--- src/rtl/regbank_pkg.sv ---
`default_nettype none
// ============================================================================
// Module   : regbank_pkg
// Brief    : Shared types and constants for the register bank initiator.
// Revision : 1.0  initial release
// ============================================================================
package regbank_pkg;

    localparam int c_ADDR_W = 5;
    localparam int c_DEF_N  = 32;
    localparam int c_DEF_W  = 16;

    typedef enum logic [1:0] {
        OP_WRITE = 2'b00,
        OP_READ  = 2'b01,
        OP_FILL  = 2'b10,
        OP_RSVD  = 2'b11
    } op_e;

    typedef enum logic [2:0] {
        ST_IDLE   = 3'd0,
        ST_WRITE  = 3'd1,
        ST_FILL   = 3'd2,
        ST_READ   = 3'd3,
        ST_VERIFY = 3'd4,
        ST_RESP   = 3'd5
    } state_e;

endpackage
`default_nettype wire

--- src/rtl/regbank_initiator_if.sv ---
`default_nettype none
// ============================================================================
// Module   : regbank_initiator_if
// Brief    : Command / response handshake bundle between host and initiator.
// Revision : 1.0  initial release
// ============================================================================
interface regbank_initiator_if
    import regbank_pkg::*;
#(
    parameter int W = c_DEF_W
);
    logic                cmd_valid;
    logic                cmd_ready;
    logic [1:0]          cmd_op;
    logic [c_ADDR_W-1:0] cmd_addr;
    logic [c_ADDR_W-1:0] cmd_len;
    logic [W-1:0]        cmd_data;
    logic                resp_valid;
    logic                resp_ready;
    logic [W-1:0]        resp_data;
    logic                resp_err;

    modport master (
        output cmd_valid, cmd_op, cmd_addr, cmd_len, cmd_data, resp_ready,
        input  cmd_ready, resp_valid, resp_data, resp_err
    );

    modport slave (
        input  cmd_valid, cmd_op, cmd_addr, cmd_len, cmd_data, resp_ready,
        output cmd_ready, resp_valid, resp_data, resp_err
    );
endinterface
`default_nettype wire

--- src/rtl/regbank_addr_ctr.sv ---
`default_nettype none
// ============================================================================
// Module   : regbank_addr_ctr
// Brief    : Loadable bank address counter, wraps N-1 -> 0, flags last write.
// Revision : 1.0  initial release
// ============================================================================
module regbank_addr_ctr
    import regbank_pkg::*;
#(
    parameter int N = c_DEF_N
) (
    input  wire logic                clk,
    input  wire logic                rst,
    input  wire logic                i_load,
    input  wire logic [c_ADDR_W-1:0] i_start,
    input  wire logic [c_ADDR_W-1:0] i_len,
    input  wire logic                i_step,
    output logic [c_ADDR_W-1:0]      o_addr,
    output logic                     o_last
);
    localparam logic [c_ADDR_W-1:0] c_LAST_ADDR = c_ADDR_W'(N - 1);
    localparam logic [c_ADDR_W-1:0] c_ONE       = c_ADDR_W'(1);

    logic [c_ADDR_W-1:0] r_addr;
    logic [c_ADDR_W-1:0] r_left;

    always_ff @(posedge clk) begin
        if (rst) begin
            r_addr <= '0;
            r_left <= '0;
        end else if (i_load) begin
            r_addr <= i_start;
            r_left <= i_len;
        end else if (i_step) begin
            r_addr <= (r_addr == c_LAST_ADDR) ? '0 : r_addr + c_ONE;
            r_left <= r_left - c_ONE;
        end
    end

    assign o_addr = r_addr;
    assign o_last = (r_left == '0);
endmodule
`default_nettype wire

--- src/rtl/regbank_initiator.sv ---
`default_nettype none
// ============================================================================
// Module   : regbank_initiator
// Brief    : Sequences WRITE/READ/FILL commands onto the register bank ports,
//            one response per command. Define REGBANK_WRITE_VERIFY_EN to add
//            a read-back VERIFY cycle after every bank write.
// Revision : 1.0  initial release
// ============================================================================
module regbank_initiator
    import regbank_pkg::*;
#(
    parameter int N = c_DEF_N,
    parameter int W = c_DEF_W
) (
    input  wire logic                clk,
    input  wire logic                rst,
    regbank_initiator_if.slave       host,
    output logic [c_ADDR_W-1:0]      bank_addr_rd,
    output logic [W-1:0]             bank_data_in,
    output logic                     bank_we,
    output logic [c_ADDR_W-1:0]      bank_addr_rs1,
    input  wire logic [W-1:0]        bank_rs1,
    output logic                     busy
);
    localparam logic [31:0] c_N = N;

    state_e              r_state;
    state_e              w_state_nxt;
    logic [W-1:0]        r_wdata;
    logic [c_ADDR_W-1:0] r_rd_addr;
    logic [W-1:0]        r_resp_data;
    logic                r_resp_err;

    op_e                 w_op;
    logic                w_reject;
    logic                w_accept;
    logic                w_ctr_load;
    logic                w_ctr_step;
    logic [c_ADDR_W-1:0] w_ctr_len;
    logic [c_ADDR_W-1:0] w_ctr_addr;
    logic                w_ctr_last;

    assign w_op     = op_e'(host.cmd_op);
    assign w_reject = (w_op == OP_RSVD) ||
                      ({{(32 - c_ADDR_W){1'b0}}, host.cmd_addr} >= c_N);

    // Ready is forced low while reset is held so nothing is taken mid-reset.
    assign host.cmd_ready  = (r_state == ST_IDLE) && !rst;
    assign w_accept        = host.cmd_valid && host.cmd_ready;
    assign host.resp_valid = (r_state == ST_RESP);
    assign host.resp_data  = r_resp_data;
    assign host.resp_err   = r_resp_err;
    assign busy            = (r_state != ST_IDLE);

    // The counter only moves on WRITE/FILL, so the write port holds its last value.
    assign bank_we      = (r_state == ST_WRITE) || (r_state == ST_FILL);
    assign bank_addr_rd = w_ctr_addr;
    assign bank_data_in = r_wdata;

`ifdef REGBANK_WRITE_VERIFY_EN
    logic [W-1:0] w_expect;
    assign w_expect      = (w_ctr_addr == '0) ? '0 : r_wdata;
    assign bank_addr_rs1 = (r_state == ST_VERIFY) ? w_ctr_addr : r_rd_addr;
`else
    assign bank_addr_rs1 = r_rd_addr;
`endif

    regbank_addr_ctr #(
        .N (N)
    ) u_ctr (
        .clk     (clk),
        .rst     (rst),
        .i_load  (w_ctr_load),
        .i_start (host.cmd_addr),
        .i_len   (w_ctr_len),
        .i_step  (w_ctr_step),
        .o_addr  (w_ctr_addr),
        .o_last  (w_ctr_last)
    );

    always_ff @(posedge clk) begin
        if (rst) begin
            r_state <= ST_IDLE;
        end else begin
            r_state <= w_state_nxt;
        end
    end

    always_comb begin
        w_state_nxt = r_state;
        w_ctr_load  = 1'b0;
        w_ctr_step  = 1'b0;
        w_ctr_len   = '0;
        case (r_state)
            ST_IDLE: begin
                if (w_accept) begin
                    if (w_reject) begin
                        w_state_nxt = ST_RESP;
                    end else begin
                        case (w_op)
                            OP_WRITE: begin
                                w_state_nxt = ST_WRITE;
                                w_ctr_load  = 1'b1;
                            end
                            OP_FILL: begin
                                w_state_nxt = ST_FILL;
                                w_ctr_load  = 1'b1;
                                w_ctr_len   = host.cmd_len;
                            end
                            default: w_state_nxt = ST_READ;
                        endcase
                    end
                end
            end
`ifdef REGBANK_WRITE_VERIFY_EN
            ST_WRITE:  w_state_nxt = ST_VERIFY;
            ST_FILL:   w_state_nxt = ST_VERIFY;
            // Step only after the read-back so VERIFY sees the written address.
            ST_VERIFY: begin
                if (w_ctr_last) begin
                    w_state_nxt = ST_RESP;
                end else begin
                    w_state_nxt = ST_FILL;
                    w_ctr_step  = 1'b1;
                end
            end
`else
            ST_WRITE:  w_state_nxt = ST_RESP;
            ST_FILL: begin
                if (w_ctr_last) begin
                    w_state_nxt = ST_RESP;
                end else begin
                    w_ctr_step  = 1'b1;
                end
            end
            ST_VERIFY: w_state_nxt = ST_RESP;
`endif
            ST_READ:   w_state_nxt = ST_RESP;
            ST_RESP: begin
                if (host.resp_ready) begin
                    w_state_nxt = ST_IDLE;
                end
            end
            default:   w_state_nxt = ST_IDLE;
        endcase
    end

    always_ff @(posedge clk) begin
        if (rst) begin
            r_wdata     <= '0;
            r_rd_addr   <= '0;
            r_resp_data <= '0;
            r_resp_err  <= 1'b0;
        end else begin
            if (w_accept) begin
                r_resp_data <= '0;
                r_resp_err  <= w_reject;
                if (!w_reject && (w_op == OP_WRITE || w_op == OP_FILL)) begin
                    r_wdata <= host.cmd_data;
                end
                if (!w_reject && w_op == OP_READ) begin
                    r_rd_addr <= host.cmd_addr;
                end
            end
            if (r_state == ST_READ) begin
                r_resp_data <= bank_rs1;
            end
`ifdef REGBANK_WRITE_VERIFY_EN
            if (r_state == ST_VERIFY && bank_rs1 != w_expect) begin
                r_resp_err <= 1'b1;
            end
`endif
        end
    end
endmodule
`default_nettype wire

--- src/flat_wrapper.sv ---
// flat-port wrapper written by rule: the top's interface ports become plain ports
module regbank_initiator_flat import regbank_pkg::*;
#(
    parameter int N = c_DEF_N,
    parameter int W = c_DEF_W
)
  (clk, rst, bank_addr_rd, bank_data_in, bank_we, bank_addr_rs1, bank_rs1, busy, host_cmd_valid, host_cmd_op, host_cmd_addr, host_cmd_len, host_cmd_data, host_resp_ready, host_cmd_ready, host_resp_valid, host_resp_data, host_resp_err);
  regbank_initiator_if #(.W(W)) host_i ();
  input  wire logic clk;
  input  wire logic rst;
  output logic [c_ADDR_W-1:0] bank_addr_rd;
  output logic [W-1:0] bank_data_in;
  output logic bank_we;
  output logic [c_ADDR_W-1:0] bank_addr_rs1;
  input  wire logic [W-1:0] bank_rs1;
  output logic busy;
  input wire logic [$bits(host_i.cmd_valid)-1:0] host_cmd_valid;
  input wire logic [$bits(host_i.cmd_op)-1:0] host_cmd_op;
  input wire logic [$bits(host_i.cmd_addr)-1:0] host_cmd_addr;
  input wire logic [$bits(host_i.cmd_len)-1:0] host_cmd_len;
  input wire logic [$bits(host_i.cmd_data)-1:0] host_cmd_data;
  input wire logic [$bits(host_i.resp_ready)-1:0] host_resp_ready;
  output wire logic [$bits(host_i.cmd_ready)-1:0] host_cmd_ready;
  output wire logic [$bits(host_i.resp_valid)-1:0] host_resp_valid;
  output wire logic [$bits(host_i.resp_data)-1:0] host_resp_data;
  output wire logic [$bits(host_i.resp_err)-1:0] host_resp_err;
  assign host_i.cmd_valid = host_cmd_valid;
  assign host_i.cmd_op = host_cmd_op;
  assign host_i.cmd_addr = host_cmd_addr;
  assign host_i.cmd_len = host_cmd_len;
  assign host_i.cmd_data = host_cmd_data;
  assign host_i.resp_ready = host_resp_ready;
  assign host_cmd_ready = host_i.cmd_ready;
  assign host_resp_valid = host_i.resp_valid;
  assign host_resp_data = host_i.resp_data;
  assign host_resp_err = host_i.resp_err;
  regbank_initiator #(.N(N), .W(W)) u_core (.clk(clk), .rst(rst), .host(host_i), .bank_addr_rd(bank_addr_rd), .bank_data_in(bank_data_in), .bank_we(bank_we), .bank_addr_rs1(bank_addr_rs1), .bank_rs1(bank_rs1), .busy(busy));
endmodule
--- config.mk ---
export PLATFORM = asap7
export DESIGN_NAME = regbank_initiator_flat
export DESIGN_NICKNAME = d
export VERILOG_FILES = /design/src/rtl/regbank_pkg.sv /design/src/rtl/regbank_initiator_if.sv /design/src/rtl/regbank_addr_ctr.sv /design/src/rtl/regbank_initiator.sv /design/src/flat_wrapper.sv
export SDC_FILE = /design/constraint.sdc
export NUM_CORES = 1
export LEC_CHECK = 0
export ABC_AREA = 1
export CORE_ASPECT_RATIO = 0.8
export CORE_MARGIN = 3
export CORE_UTILIZATION = 55
export CORNER = TC
export CTS_CLUSTER_DIAMETER = 25
export DETAILED_ROUTE_END_ITERATION = 8
export DONT_BUFFER_PORTS = 1
export GPL_ROUTABILITY_DRIVEN = 0
export PLACE_DENSITY = 0.84
export SYNTH_ARGS = -nofsm -noshare
export SYNTH_HDL_FRONTEND = slang
export SYNTH_HIERARCHICAL = 1
export SYNTH_MINIMUM_KEEP_SIZE = 0
export SYNTH_SLANG_ARGS = --single-unit
--- constraint.sdc ---
# times in ps, capacitances in fF
create_clock -name clk -period 640 [get_ports clk]
set_input_delay 32 -clock clk [delete_from_list [all_inputs] [get_ports clk]]
set_output_delay 32 -clock clk [all_outputs]
set_load 1 [all_outputs]
==> summary.md, run 1 <==
| Metric | Value |
|---|---|
| Mapped Cells | roughly 340 |
| Vias in the first global route | ~3200 |
| Slew Limit Fails | 0 |
| Setup TNS | 0 ps |
| Period Utilization, post-route | 0.6503 |
| Placed Area | 42.88 um^2 |
| Synth Net Count | between 300 and 400 |
| Post-layout util | 0.7000 |
| Cell taking the most area after synthesis | DFFHQNx1 |
| Pre-CTS setup slack | around 230 ps |
| Diodes inserted | 0 |
| Number of synthesized register bits | 51 |
| Data required time at the worst endpoint | around 690 ps |
| Startpoint types | register |
| Hold EP | u_core/u_ctr/r_left[0] |
| Switching Power | roughly 0.095 mW |
| Syn_area_per_cell | 0.1280 um^2 |
| Maxcap violations | 0 |
| # IOs | 95 |
| DP Wirelength | 767.9 um |
| Seq pwr share | 0.403 |
| Largest net degree at the start of global routing | 49 |
| R2R Path Start | u_core/r_state[2] |
| Post-synth top area share | 0.3447 |
| M3 wire len | about 500 um |
| Root buf cell | BUFx2 |
| CTS tree | built |
| Commonest cells after routing, fill and taps aside | BUFx2 (108), INVx1 (56), AOI21x1 (53), DFFHQNx1 (51), NAND2x1 (44) |
| Commonest non-fill, non-tap cell in the layout | BUFx2 |
| Max Clk Rate | about 2400 MHz |
| Layout area overhead | 20.55% |
| Worst hold path startpoint | host_cmd_len[0] |
| Logic pwr share | 0.314 |
| Routed wl M4 | 185 um |
| Total number of placement rows | 28 |
| Top post-synthesis cells by area | DFFHQNx1 (34%), AOI21x1 (14%), NAND3x1 (9.3%), NAND2x1 (8.9%), OAI21x1 (7.8%) |
| Core area | 74.30 um^2 |
| DRC | 0 |
| Hold WC Path Type | primary input to register |
| Unrepaired setup endpoints after global routing | false |
| Final Setup Violations | 0 |
| Clock slew at reported path FFs | around 50 ps |
| Antenna Nets Post-Route | 0 |
| WL M2 | 323 um |
| Tmin final | 416.2 ps |
| Sink Count | 51 |
| Power Dens Cells | 5278 nW/um^2 |
| H-tree depth | 2 |
| Leakage Power | roughly 48 nW |
| Clock latency on the worst-skew pair | 59 ps |
| CP Cell Sequence | INVx5 -> OR4x1 -> BUFx3 -> NOR2x1 -> NOR2x2 -> NAND2x1 -> OA211x2 |
| Starting Density | 0.5806 |
| Die width | between 15 and 20 um |
| Die Height | about 14 um |
| Internal cell power | 0.1793 mW |
| Drt first pass iters | 4 |
| First-pass GRT wire length | around 1700 um |
| Distinct cell type count after synthesis | 29 |
| Vias/cell | 6.479 |
| Top_reg_cell synth | DFFHQNx1 |
| Worst setup EP type | register |
| Final Cell Area | 52.01 um^2 |
| Area of the mapped netlist | about 43 um^2 |
| WS Path Type | register to register |
| Reg2reg path depth | 7 |
| Ys Warns | 34 |
| Worst-margin pin slew | 201.2 ps |
| Crit path DAT | 466 ps |
| Total global routing track utilization | 0.05984 |
| Setup Buffers After CTS | 0 |
| Total die area | around 220 um^2 |
| Critical Path Fanout Max | 24 |
| Slowest stage delay, CP | 95 ps |
| Slack of the worst reg-to-reg path | 224 ps |
| Sw Ratio | 0.3465 |
| Port Buffers | 0 |
| Synth async-reset ratio | 0 |
| Final wirelength | 1092 um |
| Final Skew | 5.892 ps |
| Share of layout cells above drive strength 1 | 0.3209 |
| Max clock buf depth | 2 |
| Hold path depth | 4 |
| Nets | 477 |
| Slew margin rel. | 0.3713 |
| Fin. Hold Viols | 0 |
| Cts bufs inserted | 5 |
| WHS | between 3 and 4 ps |
| Slowest CP cell | DFFHQNx1 |
| GRT overflow | 0 |
| Starting DRT DRC Count | between 70 and 80 |
| Via count | 3149 |
| Routed length per instance | 2.247 um |
| Status | finished clean |
| Clock Power Share | 0.282 |
| Worst IR Drop VDD | 2.261 mV |
| Register area share after synthesis | 0.3447 |
| Final setup margin | 223.8 ps |
| Reg2reg end | u_core/u_ctr/o_addr[1] |
-- state kept, by name (all words and copies together) (netlist names) --
signal,flops
u_core/u_ctr/r_left,5
u_core/bank_addr_rs1,5
u_core/u_ctr/o_addr,5
u_core/host.resp_err,1
u_core/host.resp_data,16
u_core/bank_data_in,16
u_core/r_state,3
-- logic make-up (layout without fill, tap and decap cells) --
logic type	count (synthesis)	count (layout)	share of synthesized area
simple gates	105	105	0.2727
compound gates	97	97	0.2633
buf+inv	83	176	0.1156
flops	51	51	0.3447
xor+xnor	1	1	0.003717
-- per-stage QoR --
step                      cells  total power, mW
after detailed placement    374           0.1859
after global placement      374           0.1848
after floorplan             337           0.1879
after global routing        486           0.2822
final                       486           0.2745
after CTS                   484           0.2741
-- Yosys cell counts (3+ instances only) --
cell      number
NAND2x2        3
DFFHQNx1      51
AND3x1         7
NOR2x2         4
INVx1         56
AOI21x1       53
BUFx6f         5
BUFx4f         3
NOR2x1        14
OAI21x1       29
AOI22x1        5
NAND2x1       44
BUFx3          3
NAND3x1       25
OA21x2         5
BUFx2         10
-- critical path: cells and delay by family, from the launching register on --
kind / cells / cell delay [ps]
simple gates: 4 / 208
buf+inv: 2 / 66
compound gates: 1 / 28
flops: 1 / 95
-- layout make-up --
| cell class | count | area, um^2 |
|---|---|---|
| Clock buffer | 8 | 1.443 |
| Fill cell | 358 | 22.29 |
| Inverter | 62 | 2.916 |
| Multi-Input combinational cell | 203 | 23.28 |
| Sequential cell | 51 | 14.87 |
| Tap cell | 56 | 1.633 |
| Timing Repair Buffer | 106 | 7.859 |
-- per-layer routing --
layer,global-route usage,part of all wire
M6,0,0
M7,0,0
M2,0.1025,0.30
M5,0.02896,0.072
M3,0.1130,0.46
M4,0.05098,0.17
-- worst max-delay path by stage --
stage | from | endpoint | slack, ps | cells after the start
after floorplan | u_core/r_state[0] | u_core/u_ctr/o_addr[1] | 305 | 8
after global placement | u_core/r_state[2] | u_core/u_ctr/o_addr[1] | 240 | 7
after detailed placement | u_core/r_state[2] | u_core/u_ctr/o_addr[1] | 232 | 7
after CTS | u_core/r_state[2] | u_core/u_ctr/o_addr[1] | 226 | 7
after global routing | u_core/r_state[2] | u_core/u_ctr/o_addr[1] | 211 | 7
final | u_core/r_state[2] | u_core/u_ctr/o_addr[1] | 224 | 7
-- power groups by stage --
stage | clock network (mW) | logic, mW | registers, mW
4_1_cts | 0.0780 | 0.0854 | 0.111
3_5_place_dp | 0 | 0.0706 | 0.115
3_3_place_gp | 0 | 0.0697 | 0.115
6_report | 0.0775 | 0.0862 | 0.111
2_1_floorplan | 0 | 0.0747 | 0.113
5_1_grt | 0.0798 | 0.0912 | 0.111
-- repair_timing --
item                                    CTS  global route
endpoints found under the setup margin    0             0
endpoints found under the hold margin    50            17
hold buffers                            102             2
Note: power is estimated with default switching activity, not from simulation.
==> run 2, diff against run 1 <==
--- a/config.mk
+++ b/config.mk
@@ -5,7 +5,7 @@
 export SDC_FILE = /design/constraint.sdc
 export NUM_CORES = 1
 export LEC_CHECK = 0
-export ABC_AREA = 1
+export ABC_AREA = 0
 export CORE_ASPECT_RATIO = 0.8
 export CORE_MARGIN = 3
 export CORE_UTILIZATION = 55
==> constraint.sdc (replaced) <==
# times in ps, capacitances in fF
create_clock -name clk -period 410 [get_ports clk]
set_input_delay 20.5 -clock clk [delete_from_list [all_inputs] [get_ports clk]]
set_output_delay 20.5 -clock clk [all_outputs]
set_load 1 [all_outputs]
==> summary.md, run 2 <==
| Metric | Value |
|---|---|
| Mapped Cells | 303 (-10%) |
| Largest net degree at the start of global routing | 41 (-16%) |
| First-pass GRT wire length | 1452 um (-13%) |
| Synth cell count leaders | INVx1 (53), DFFHQNx1 (51), AO21x1 (30) |
| Distinct cell type count after synthesis | 36 (+24%) |
| WS Path Type | register to register |
| Unrepaired setup endpoints after global routing | false |
| Worst IR Drop VDD | 2.688 mV (+19%) |
| Total die area | 207.8 um^2 (-6.2%) |
| Cts bufs inserted | 5 (unchanged) |
| WL M2 | 346 um (+7.1%) |
| Fin. Hold Viols | 1 (+1) |
| Register area share after synthesis | 0.3839 (+0.03918) |
| Hold WC Path Type | primary input to register |
| Routed length per instance | 2.124 um (-5.5%) |
| Reg2reg path depth | 7 (unchanged) |
| Post-synth top area share | 0.3839 (+0.03918) |
| Synth Net Count | 351 (-8.8%) |
| DRC | 0 (unchanged) |
| Failing checks | hold timing |
| # IOs | 95 (unchanged) |
| Commonest non-fill, non-tap cell in the layout | BUFx2 |
| Synth async-reset ratio | 0 (unchanged) |
| M3 wire len | 431 um (-14%) |
| Finished Layout Cells | 475 (-2.3%) |
| Drt first pass iters | 4 (unchanged) |
| Post-layout util | 0.7448 (+0.04481) |
| Die Height | 13.51 um (-3.0%) |
| Status | finished, violations left |
| Cell taking the most area after synthesis | DFFHQNx1 |
| Core area | 65.58 um^2 (-12%) |
| Antenna Nets Post-Route | 0 (unchanged) |
| Clock latency on the worst-skew pair | 61 ps (about the same) |
| Reg2reg end | u_core/u_ctr/o_addr[4] |
| Starting Density | 0.5907 (+0.01006) |
| Layout area overhead | 26.08% |
| Area of the mapped netlist | 38.74 um^2 (-10%) |
| Total global routing track utilization | 0.05522 (-0.004614) |
| Diodes inserted | 0 (unchanged) |
| Ys Warns | 34 (unchanged) |
| Nets | 470 (-1.5%) |
| Top post-synthesis cells by area | DFFHQNx1 (38%), NOR3x1 (7.5%), AO21x1 (6.8%), INVx1 (6.0%), NAND2x1 (5.9%) |
| DP Wirelength | 703.5 um (-8.4%) |
| Final wirelength | 1009 um (-7.6%) |
| Slew Limit Fails | 0 (unchanged) |
| Max Clk Rate | 2926 MHz (+22%) |
| Root buf cell | BUFx2 |
| Worst setup EP type | register |
| Commonest cells after routing, fill and taps aside | BUFx2 (133), INVx1 (53), DFFHQNx1 (51), AO21x1 (30), NAND2x1 (26) |
| Power Dens Cells | 6952 nW/um^2 (+32%) |
| Setup crit start | u_core/u_ctr/r_left[0] |
| Leakage Power | 47.42 nW (-1.2%) |
| CTS tree | built |
| Share of layout cells above drive strength 1 | 0.4563 (+0.1353) |
| Slack of the worst reg-to-reg path | 68 ps (-156 ps) |
| Final Setup Violations | 0 (unchanged) |
| Maxcap violations | 0 (unchanged) |
| Most frequent cell after synthesis | INVx1 |
| Top_reg_cell synth | DFFHQNx1 |
| Syn_area_per_cell | 0.1279 um^2 (-0.13%) |
| Port Buffers | 0 (unchanged) |
| Worst-margin pin slew | 268.9 ps (+67.75 ps) |
| Final Skew | 8.112 ps (+2.220 ps) |
| Vias in the first global route | 2782 (-12%) |
| R2R Path Start | u_core/u_ctr/r_left[0] |
| Number of synthesized register bits | 51 (unchanged) |
| Slew margin rel. | 0.1596 (-0.2117) |
| Clock slew at reported path FFs | 51 ps (about the same) |
| Worst setup endpoint | u_core/u_ctr/o_addr[4] |
| Power Total | 0.3395 mW (+24%) |
| Cts repair resizes | 0 |
| Critical Path Fanout Max | 14 (-42%) |
| Placed Cells incl. Taps | 339 (-9.4%) |
| Sink Count | 51 (unchanged) |
| Period Utilization, post-route | 0.8335 (+0.1832) |
| Tmin final | 341.7 ps (-74.45 ps) |
| Via count | 3043 (-3.4%) |
| WHS | -0.1404 ps (-3.625 ps) |
| Crit path DAT | 390 ps (-76 ps) |
| Vias/cell | 6.406 (-1.1%) |
| Startpoint types | register |
| Max clock buf depth | 2 (unchanged) |
| Routed wl M4 | 139 um (-25%) |
| Starting DRT DRC Count | 72 (-8.9%) |
| GRT overflow | 0 (unchanged) |
| H-tree depth | 2 (unchanged) |
| Data required time at the worst endpoint | 458 ps (-231 ps) |
| Total number of placement rows | 26 (-7.1%) |
| Die width | 15.38 um (-3.3%) |
| Setup TNS | 0 ps (unchanged) |
## run 2: kinds of logic (layout without fill, tap and decap cells)
family          count (synthesis)  count (layout)  synth area share
compound gates                 77              77            0.2145
xor+xnor                        5               5           0.02070
buf+inv                        74             194            0.1167
flops                          51              51            0.3839
simple gates                   96              96            0.2642
## run 2: area by class of cell
| cell class | count | area (um^2) |
|---|---|---|
| clock buffers | 7 | 0.9185 |
| clock inverters | 1 | 0.1021 |
| fillers | 333 | 16.74 |
| inverters | 55 | 2.493 |
| multi-input cells | 178 | 19.35 |
| flip-flops and latches | 51 | 14.87 |
| well taps | 52 | 1.516 |
| repair buffers | 131 | 9.594 |
## run 2: where the power goes
part | total (mW) | internal (mW) | switching [mW]
logic | 0.0786 | 0.0381 | 0.0405
clock network | 0.0924 | 0.0427 | 0.0497
registers | 0.169 | 0.160 | 0.00836
total | 0.340 | 0.241 | 0.0986
## run 2: per-stage QoR
stage               area (um^2)  hold slack [ps]  setup WS (ps)
floorplan                 38.74            28.70          100.5
global placement          38.49            23.52          78.89
detailed placement        38.49            23.81          73.88
CTS                       46.87           -21.90          71.46
global route              48.84           0.7146          56.60
finish                    48.84          -0.1404          68.26
## run 2: timing repair
action / in CTS / in global routing
hold buffers: 101 / 27
setup buffers: 0 / 0
hold endpoints to repair: 51 / 25
## run 2: layer usage
layer,track usage,share of wire
M3,0.09765,0.43
M2,0.1084,0.34
M6,0,0
M4,0.03534,0.14
M5,0.03110,0.091
M7,0,0
## run 2: worst max-delay path, stage by stage (launching register included)
cell and delay (ps):
DFFHQNx1 77, AND4x1 31, AND2x2 23, INVx1 8
AND4x1 78, INVx1 39, OR5x1 54, NAND3x1 18
## run 2: worst min path at each step
stage                      startpoint                       to  slack, ps  cells past startpoint
global route                      rst        u_core/r_state[2]        0.7                      2
finish                            rst        u_core/r_state[2]       -0.1                      2
CTS                   host_cmd_len[2]   u_core/u_ctr/r_left[2]        -22                      2
floorplan           host_cmd_data[10]  u_core/bank_data_in[10]         29                      1
detailed placement                rst   u_core/u_ctr/r_left[1]         24                      1
global placement                  rst   u_core/u_ctr/r_left[1]         24                      1
==> run 3, diff against run 2 <==
--- a/config.mk
+++ b/config.mk
@@ -14,7 +14,7 @@
 export DETAILED_ROUTE_END_ITERATION = 8
 export DONT_BUFFER_PORTS = 1
 export GPL_ROUTABILITY_DRIVEN = 0
-export PLACE_DENSITY = 0.84
+export PLACE_DENSITY = 0.87
 export SYNTH_ARGS = -nofsm -noshare
 export SYNTH_HDL_FRONTEND = slang
 export SYNTH_HIERARCHICAL = 1
==> constraint.sdc (replaced) <==
# times in ps, capacitances in fF
create_clock -name clk -period 290 [get_ports clk]
set_input_delay 14.5 -clock clk [delete_from_list [all_inputs] [get_ports clk]]
set_output_delay 14.5 -clock clk [all_outputs]
set_load 1 [all_outputs]
==> summary.md, run 3 (synthesis gave the netlist of run 2 again) <==
| Metric | Value |
|---|---|
| Sink Count | 51 (unchanged) |
| Clock latency on the worst-skew pair | 58 ps (-3 ps) |
| Nets | 480 (+2.1%) |
| Worst setup EP type | register |
| Die width | 15.38 um (unchanged) |
| Setup Buffers After CTS | 0 (unchanged) |
| DP Wirelength | 731.3 um (+4.0%) |
| Commonest non-fill, non-tap cell in the layout | BUFx2 |
| Slowest stage delay, CP | 70 ps (-8 ps) |
| Setup TNS | 0 ps (unchanged) |
| H-tree depth | 2 (unchanged) |
| Grt M4 use | 0.05339 (+0.01805) |
| Vias in the first global route | 2932 (+5.4%) |
| Drt first pass iters | 4 (unchanged) |
| WL M2 | 345 um (-0.29%) |
| Final Cell Area | 49.43 um^2 (+1.2%) |
| FILL cells | 303 (-9.0%) |
| Port Buffers | 0 (unchanged) |
| Routed length per instance | 2.169 um (+2.1%) |
| Routing usage on M2 | 0.1076 (-0.0008187) |
| Tmin final | 288.3 ps (-53.43 ps) |
| Crit path DAT | 349 ps (-41 ps) |
| Worst path bufs/invs | 2 (unchanged) |
| Routed wl M4 | 188 um (+35%) |
| Seq pwr share | 0.532 (+0.036) |
| Slowest CP cell | DFFHQNx1 |
| Cts bufs inserted | 5 (unchanged) |
| Worst IR Drop VDD | 3.517 mV (+31%) |
| Power Total | 0.4447 mW (+31%) |
| Area of the multi-input gates | 19.35 um^2 (unchanged) |
| Clock slew at reported path FFs | 46 ps (-5 ps) |
| Via count | 3096 (+1.7%) |
| Switching Power | 0.1377 mW (+40%) |
| GRT overflow | 0 (unchanged) |
| Starting Density | 0.5907 (unchanged) |
| GRT Max-Usage Layer | M2 |
| Status | finished clean |
| Finished Layout Cells | 485 (+2.1%) |
| GR Util M3 | 0.09765 (unchanged) |
| Leakage Power | 48.57 nW (+2.4%) |
| Critical Path Fanout Max | 38 (+24) |
| Placed Area | 39.25 um^2 (+2.0%) |
| Total number of placement rows | 26 (unchanged) |
| Slew Limit Fails | 0 (unchanged) |
| Startpoint types | register |
| Register Area | 14.87 um^2 (unchanged) |
| Fin. Hold Viols | 0 (-1) |
| CP Cell Sequence | AND3x4 -> AND4x1 -> BUFx8 -> NOR3x1 -> AO21x2 -> BUFx2 |
| Logic pwr share | 0.265 (+0.034) |
| Die Height | 13.51 um (unchanged) |
| Final Setup Violations | 0 (unchanged) |
| Largest net degree at the start of global routing | 43 (+4.9%) |
| Internal cell power | 0.3069 mW (+27%) |
| Dominant delay contributor by cell family on the critical path | simple AND/OR/NAND/NOR gates |
| CTS tree | built |
| First-pass GRT wire length | 1513 um (+4.2%) |
| Max clock buf depth | 2 (unchanged) |
| Maxcap violations | 0 (unchanged) |
| Worst-margin pin slew | 185.1 ps (-83.87 ps) |
| Period Utilization, post-route | 0.9942 (+0.1607) |
| Slew margin rel. | 0.4217 (+0.2621) |
| Final wirelength | 1052 um (+4.3%) |
| Diodes inserted | 0 (unchanged) |
| Starting DRT DRC Count | 78 (+8.3%) |
| Share of layout cells above drive strength 1 | 0.4734 (+0.01718) |
| M3 wire len | 436 um (+1.2%) |
| WS Path Type | register to register |
| Power Dens Cells | 8997 nW/um^2 (+29%) |
| Clock Power Share | 0.203 (-0.069) |
| Vias/cell | 6.384 (-0.36%) |
| Max Clk Rate | 3469 MHz (+19%) |
| Data required time at the worst endpoint | 351 ps (-108 ps) |
| Total global routing track utilization | 0.05788 (+0.002655) |
| Placed Cells incl. Taps | 346 (+2.1%) |
| Root buf cell | BUFx2 |
| Total die area | 207.8 um^2 (unchanged) |
| DRC | 0 (unchanged) |
| Hold WC Path Type | primary input to register |
| Final Skew | 5.751 ps (-2.361 ps) |
| Core area | 65.58 um^2 (unchanged) |
| Commonest cells after routing, fill and taps aside | BUFx2 (136), INVx1 (51), DFFHQNx1 (51), AO21x1 (30), NAND2x1 (26) |
| Sw Ratio | 0.3096 (+0.01933) |
| # IOs | 95 (unchanged) |
| Layout area overhead | 27.59% |
| Antenna Nets Post-Route | 0 (unchanged) |
## run 3: timing repair
action,4_1_cts,5_1_grt
gates resized for setup,0,2
endpoints found under the hold margin,51,24
setup endpoints to repair,0,33
hold buffers,101,30
## run 3: layer usage
layer  vias up  share of wire
M7           -              0
M1        1247              -
M4          47           0.18
M6           0              0
M5           0          0.078
M2        1593           0.33
M3         209           0.41
## run 3: power by group through the flow
stage               clock network, mW  registers [mW]  logic (mW)
floorplan                           0           0.247      0.0837
global placement                    0           0.246      0.0843
detailed placement                  0           0.246      0.0851
CTS                            0.0909           0.236       0.110
global route                   0.0950           0.237       0.124
finish                         0.0902           0.237       0.118
## run 3: final cells by class
class,count,area share
Inverter,55,0.05103
Clock buffer,6,0.008850
Tap cell,52,0.03068
Timing Repair Buffer,141,0.2142
Multi-Input combinational cell,178,0.3914
Clock inverter,2,0.002950
Sequential cell,51,0.3009
## run 3: metrics by stage
step	setup slack [ps]	utilization	hold slack [ps]
floorplan	-1.445	-	22.70
global placement	18.46	0.5985	17.03
detailed placement	13.52	0.5985	19.02
CTS	5.505	0.7197	-26.60
global route	-4.860	0.7537	0.02216
finish	1.691	0.7537	0.3942
## run 3: worst reg2reg max path: cells and delay by family (launching register included)
family	cells	stage delay (ps)
AOI/OAI and AO/OA	1	33
and+or+nand+nor	3	133
buffers and inverters	2	57
DFF	1	70
## run 3: path summary, 6_finish.rpt
| kind | from | endpoint | cells after the start | slack, ps |
|---|---|---|---|---|
| setup / recovery | u_core/r_state[2] | u_core/bank_data_in[3] | 6 | 2 |
| setup reg to reg | u_core/r_state[2] | u_core/bank_data_in[3] | 6 | 2 |
| hold / removal | host_cmd_len[3] | u_core/u_ctr/r_left[3] | 4 | 0.4 |
| hold reg to reg | u_core/u_ctr/o_addr[4] | u_core/u_ctr/o_addr[4] | 3 | 78 |
